$ cat config.mk
export PLATFORM = asap7
export DESIGN_NAME = tdm_demux4
export DESIGN_NICKNAME = d
export VERILOG_FILES = /design/src/rtl/tdm_pkg.sv /design/src/rtl/tdm_slot_counter.sv /design/src/rtl/tdm_demux4.sv
export SDC_FILE = /design/constraint.sdc
export NUM_CORES = 1
export LEC_CHECK = 0
export ABC_AREA = 0
export BUFFER_PORTS_ARGS = -buffer_cell BUFx2_ASAP7_75t_R
export CORE_MARGIN = 1
export CORE_UTILIZATION = 53
export CORNER = TC
export DETAILED_ROUTE_END_ITERATION = 6
export GPL_TIMING_DRIVEN = 0
export PLACE_DENSITY = 0.87
export SLEW_MARGIN = 15
export SYNTH_ARGS = -nofsm -noshare
export SYNTH_HDL_FRONTEND = slang
export SYNTH_SLANG_ARGS = --single-unit
export TNS_END_PERCENT = 20
$ cat constraint.sdc
# times in ps, capacitances in fF
create_clock -name clk -period 231 [get_ports clk]
set_clock_uncertainty 10 [all_clocks]
set_input_delay 0 -clock clk [delete_from_list [all_inputs] [get_ports clk]]
set_output_delay 0 -clock clk [all_outputs]
set_load 0.5 [all_outputs]
$ cat src/rtl/tdm_pkg.sv
// Shared types and constants for the four-slot TDM demultiplexer.
package tdm_pkg;

    localparam int NUM_SLOTS = 4;

    typedef logic [1:0] slot_t;

    localparam slot_t LAST_SLOT = slot_t'(NUM_SLOTS - 1);

    typedef enum logic {
        HUNT   = 1'b0,
        LOCKED = 1'b1
    } state_t;

endpackage

$ cat src/rtl/tdm_slot_counter.sv
// Two-bit slot position counter for the TDM demultiplexer.
// Priority: clear, then load_one, then advance (wraps modulo NUM_SLOTS).
module tdm_slot_counter
    import tdm_pkg::*;
(
    input  logic  clk,
    input  logic  rst_n,
    input  logic  advance,
    input  logic  load_one,
    input  logic  clear,
    output slot_t slot,
    output logic  last_slot
);

    slot_t r_slot;

    // NOTE: sequential state is always written with <= so every register
    // samples the pre-edge values of its neighbours.
    always_ff @(posedge clk or negedge rst_n) begin
        if (!rst_n) begin
            r_slot <= '0;
        end else if (clear) begin
            r_slot <= '0;
        end else if (load_one) begin
            r_slot <= slot_t'(1);
        end else if (advance) begin
            r_slot <= r_slot + slot_t'(1);
        end
    end

    assign slot      = r_slot;
    assign last_slot = (r_slot == LAST_SLOT);

endmodule

$ cat src/rtl/tdm_demux4.sv
// Four-channel TDM demultiplexer with frame-sync tracking.
// Define TDM_DEMUX_ERRCNT_EN to add the saturating err_cnt output.
module tdm_demux4
    import tdm_pkg::*;
#(
    parameter int W = 1
) (
    input  logic         clk,
    input  logic         rst_n,
    input  logic [W-1:0] din,
    input  logic         din_valid,
    input  logic         frame_sync,
    output logic [W-1:0] y0,
    output logic [W-1:0] y1,
    output logic [W-1:0] y2,
    output logic [W-1:0] y3,
    output logic         frame_valid,
    output logic         locked,
    output logic         sync_err
`ifdef TDM_DEMUX_ERRCNT_EN
    ,
    output logic [7:0]   err_cnt
`endif
);

    state_t       r_state;
    logic [W-1:0] r_shadow [0:NUM_SLOTS-2];
    logic [W-1:0] r_y0, r_y1, r_y2, r_y3;
    logic         r_frame_valid;
    logic         r_locked;
    logic         r_sync_err;

    slot_t        w_slot;
    logic         w_last_slot;
    logic         w_sync;
    logic         w_data_beat;
    logic         w_misalign;
    logic         w_clear;

    // A marker always restarts the frame; an unmarked beat only counts once locked.
    assign w_sync      = din_valid & frame_sync;
    assign w_data_beat = din_valid & ~frame_sync & (r_state == LOCKED);
    assign w_misalign  = w_sync & (r_state == LOCKED) & (w_slot != '0);
    assign w_clear     = din_valid & ~frame_sync & (r_state == HUNT);

    tdm_slot_counter u_slot_counter (
        .clk       (clk),
        .rst_n     (rst_n),
        .advance   (w_data_beat),
        .load_one  (w_sync),
        .clear     (w_clear),
        .slot      (w_slot),
        .last_slot (w_last_slot)
    );

    always_ff @(posedge clk or negedge rst_n) begin
        if (!rst_n) begin
            r_state       <= HUNT;
            r_y0          <= '0;
            r_y1          <= '0;
            r_y2          <= '0;
            r_y3          <= '0;
            r_frame_valid <= 1'b0;
            r_locked      <= 1'b0;
            r_sync_err    <= 1'b0;
            // NOTE: the shadow array is only three flops wide, so it is reset
            // like ordinary registers rather than treated as a RAM.
            for (int i = 0; i < NUM_SLOTS - 1; i++) begin
                r_shadow[i] <= '0;
            end
        end else begin
            r_frame_valid <= 1'b0;
            r_sync_err    <= w_misalign;
            r_locked      <= (r_state == LOCKED) | w_sync;
            if (w_sync) begin
                r_shadow[0] <= din;
                r_state     <= LOCKED;
            end else if (w_data_beat) begin
                if (!w_last_slot) begin
                    r_shadow[w_slot] <= din;
                end else begin
                    r_y0          <= r_shadow[0];
                    r_y1          <= r_shadow[1];
                    r_y2          <= r_shadow[2];
                    r_y3          <= din;
                    r_frame_valid <= 1'b1;
                end
            end
        end
    end

    assign y0          = r_y0;
    assign y1          = r_y1;
    assign y2          = r_y2;
    assign y3          = r_y3;
    assign frame_valid = r_frame_valid;
    assign locked      = r_locked;
    assign sync_err    = r_sync_err;

`ifdef TDM_DEMUX_ERRCNT_EN
    logic [7:0] r_err_cnt;

    always_ff @(posedge clk or negedge rst_n) begin
        if (!rst_n) begin
            r_err_cnt <= '0;
        end else if (w_misalign && (r_err_cnt != 8'hFF)) begin
            r_err_cnt <= r_err_cnt + 8'd1;
        end
    end

    assign err_cnt = r_err_cnt;
`endif

endmodule

# Yosys cells after proc, flatten, opt, wreduce, memory -nomap -nowiden
# Cells that the tools add are included.
# word_totals
ff_bits	13
in_bits	5
out_inout_bits	7
elab_cells	48
# op_classes
n_addsub	1
magnitude_cmp	2
n_eq_ne	2
muxes	12
bitwise	12
reduce_logical	7
# ops
operator	count
1-bit bitwise AND	6
2-bit two-way mux	3
3-bit two-way mux	2
3-bit AND reduction	2
1-bit two-way mux	5
1-bit NOT	4
2-bit nonzero test	2
3-bit bitwise mux	1
3-bit greater-or-equal comparator (second input constant)	1
3-bit by 1-bit less-than comparator with 1-bit output (second input constant)	1
2-bit NOT with 3-bit output	1
3-bit nonzero test	1
2-bit by 1-bit adder with 2-bit output (second input constant)	1
1-bit demux with 2-bit select	1
2-bit equality test (second input constant)	1
2-bit by 1-bit inequality test with 1-bit output (second input constant)	1
2-bit AND reduction	1
1-bit logical AND	1
1-bit OR	1

# Depth between registers and ports, before layout
# logic_depth
word_depth	9
mapped_depth	6
depth_no_buf	4

# Modules after synthesis
# A second synthesis with hierarchy kept.
# unflattened
hier_cells	65
area_unflattened_um2	9.360
# by_module_without_submodules
mod	instances	cells_each	area_per_inst_um2	seq_area_each_um2
tdm_demux4	1	51	7.654	4.170
tdm_slot_counter	1	14	1.706	0.758

# Worst setup path after synthesis
# No wires, ideal clock.
# synth_path
path_kind	register to register
from	reg u_slot_counter.r_slot[0] (netlist: u_slot_counter.slot[0])
to	reg r_y1 (netlist: y1)
setup_time_ps	24.0
t_arrival_ps	180.3
required_ps	197.0
setup_slack_ps	16.8
path_stages_with_launch	5
path_buffers	1
period_less_slack_ps	214.2
path_cell_list	DFFASRHQNx1 > OR5x1 > BUFx6f > AND2x2 > AOI21x1
# synth_via
elab_chain_cells	2
# synth_lines
element	line_no	text
start, declared	tdm_slot_counter.sv:15	slot_t r_slot;
start signal, assigned	tdm_slot_counter.sv:25	r_slot <= slot_t'(1);
start signal, assigned	tdm_slot_counter.sv:27	r_slot <= r_slot + slot_t'(1);
2-bit equality test	tdm_slot_counter.sv:32	assign last_slot = (r_slot == LAST_SLOT);
3-bit AND reduction (no source line)	n/a	
end signal, assigned	tdm_demux4.sv:83	r_y1 <= r_shadow[1];
end, declared	tdm_demux4.sv:28	logic [W-1:0] r_y0, r_y1, r_y2, r_y3;
# Every way passes these cells.
# A chain may end at the register's enable or synchronous reset.

# Worst setup path in the final report
# Same ends and word-level chain as after synthesis.

==> reports/qor.csv <==
metric,value,unit
status,"finished, final reports clean",
ys_warn_count,1,
min_period,222,ps
drt_iter0_markers,17,
worstMarginPinSlew,56.3,ps
ios,12,
drv_slew,0,
max-vdd-ir-drop,3.92,mV
critPathKind,register to register,
rsz0062_at_grt,false,
yosysSeqAreaShare,55.5,%
cp.arrival,236,ps
htree_num_levels,1,
drive_gt1_share,40.0,%
gp_congestion,0.497,
yosys.area.top_type,DFFASRHQNx1,
crit_required,245,ps
cts.clk_slew.worst_paths,24,ps
core_area,15.3,um2
routed_wl,136,um
vias,615,
hp-class,input port to register,
grt_use_total,5.58,%
finalCritPeriodShare,96.0,%
diodes,0,
fin_ws,9.35,ps
max-cap-violations,0,
nFillCells,81,
grt_pass1_wl,251,um
grt_max_degree,14,
final-seq-area,4.93,um2
finalHoldViolCount,0,
dieWidth,6.09,um
end_kind,register,
synth-seq-cells,13,
numCtsBuffers,3,
die_h,6.09,um
power_density,16100,mW/mm2
die_area,37.1,um2
synth_common_cells,"DFFASRHQNx1 (13), INVx1 (12), NAND2x1 (5), AO21x1 (4)",
synth_top_area_share,55.5,%
synth.area.top_cells,"DFFASRHQNx1 (56%), INVx1 (5.9%), NAND2x1 (4.9%)",
ant_nets,0,
syn-mean-instance-area,0.150,um2
max_freq,4510,MHz
overflow,0,
syn-instance-count,59,
dr.pass1.iters,2,
place_ws,7.98,ps
port-buffer-count,9,
worstSetupStartpointType,register,
synth.distinct_cells,19,
grt_pass1_vias,587,
hpwl,91.8,um
synthArstFlopShare,100,%
areaGrowthSynthToFinish,34.8,%
cts-root-buf,BUFx2,
drcViolationCount,0,
fp-row-count,14,
syn_area,8.88,um2
multi_input_area,2.86,um2
p_leak,8.05,nW
vias_per_cell,5.00,
slew_headroom,82.4,%
path_max_fanout,6,
clock_latency,41,ps
cts.sinks,13,
fin_nets,101,
cts_buffer_depth,2,
dominantRegCellSynth,DFFASRHQNx1,
yosysMostFrequentCell,DFFASRHQNx1,
cts_tree,built,
fin_tns_setup,0,ps
initial_core_util,58.0,%
routedWlPerCell,1.11,um
setup_violations,0,
[repair_timing]
action | in CTS | in global routing
hold buffers | 11 | 0
hold endpoints to repair | 22 | 0
setup buffers | 0 | 0
endpoints found under the setup margin | 0 | 0
resized for setup | 0 | 0
[flip-flops by register name, indices dropped and copies added, names as in the netlist]
signal and flops:
u_slot_counter.slot 2, y3 1, y2 1, sync_err 1, r_shadow 3, frame_valid 1
y1 1, y0 1, locked 1, r_state 1
[cells in the final DEF, fill, tap and decap left out]
cell	netlist	routed
INVx1	12	12
AND3x1	1	1
OA211x2	2	2
BUFx6f	2	2
INVx3	2	2
OAI21x1	1	1
TIEHIx1	1	13
AOI21x1	3	3
AND2x4	1	1
DFFASRHQNx1	13	13
BUFx2	0	24
AND4x1	1	1
BUFx3	1	1
OR5x1	3	3
AO21x2	1	1
NAND2x1	5	5
AND2x2	2	2
OR4x1	1	1
AO21x1	4	4
OA21x2	3	3
[metal layers]
metal	up-vias	global-route usage, %	routed length (um)
M4	6	1.77	15
M5	0	3.88	7
M3	36	9.79	65
M7	-	0	0
M6	0	0	0
M1	247	-	-
M2	326	12.4	48
[worst max-delay path, stage by stage (launching register included)]
cell         delay (ps)
DFFASRHQNx1          81
OR5x1                55
BUFx6f               24
AND2x2               21
AOI21x1              12
[cells by family after synthesis]
| logic type | Yosys count | synth area share, % |
|---|---|---|
| flops | 13 | 55.5 |
| simple gates | 14 | 15.8 |
| other cells | 1 | 0.493 |
| compound gates | 14 | 16.4 |
| buf+inv | 17 | 11.8 |
[stage by stage]
stage	util, %	std cells	power [mW]	instance area (um2)	hold slack, ps
floorplan	-	71	0.136	9.40	-31.2
global placement	71.0	108	0.152	10.9	-4.46
CTS	78.2	123	0.193	12.0	3.62
finish	78.2	123	0.193	12.0	3.35
detailed placement	71.0	108	0.153	10.9	-3.73
global route	78.2	123	0.201	12.0	2.44
[area by class of cell]
cell class / instances / area share (%)
timing repair buffer: 20 / 12.2
tie: 13 / 4.75
sequential: 13 / 41.2
inverter: 14 / 5.60
tap: 28 / 6.82
clock buffer: 4 / 2.44
buffer: 3 / 3.17
multi-input combinational: 28 / 23.9
[final timing paths]
kind / from / to / cells after the start / slack, ps
max: u_slot_counter.slot[0]$_DFFE_PN0P_ / y1$_DFFE_PN0P_ / 4 / 9
min reg2reg: r_shadow[0]$_DFFE_PN0P_ / y2$_DFFE_PN0P_ / 1 / 50
min: frame_sync / u_slot_counter.slot[1]$_DFFE_PN0P_ / 4 / 3
max in group asynchronous: rst_n / r_state$_DFFE_PN0P_ / 5 / 179
max reg2reg: u_slot_counter.slot[0]$_DFFE_PN0P_ / y1$_DFFE_PN0P_ / 4 / 9
min in group asynchronous: rst_n / u_slot_counter.slot[1]$_DFFE_PN0P_ / 5 / 12
[where the power goes]
group | internal, mW | switching [mW]
Combinational | 0.0375 | 0.0244
Sequential | 0.0812 | 0.0112
Clock | 0.0176 | 0.0210
(Power assumes the default switching activity.)
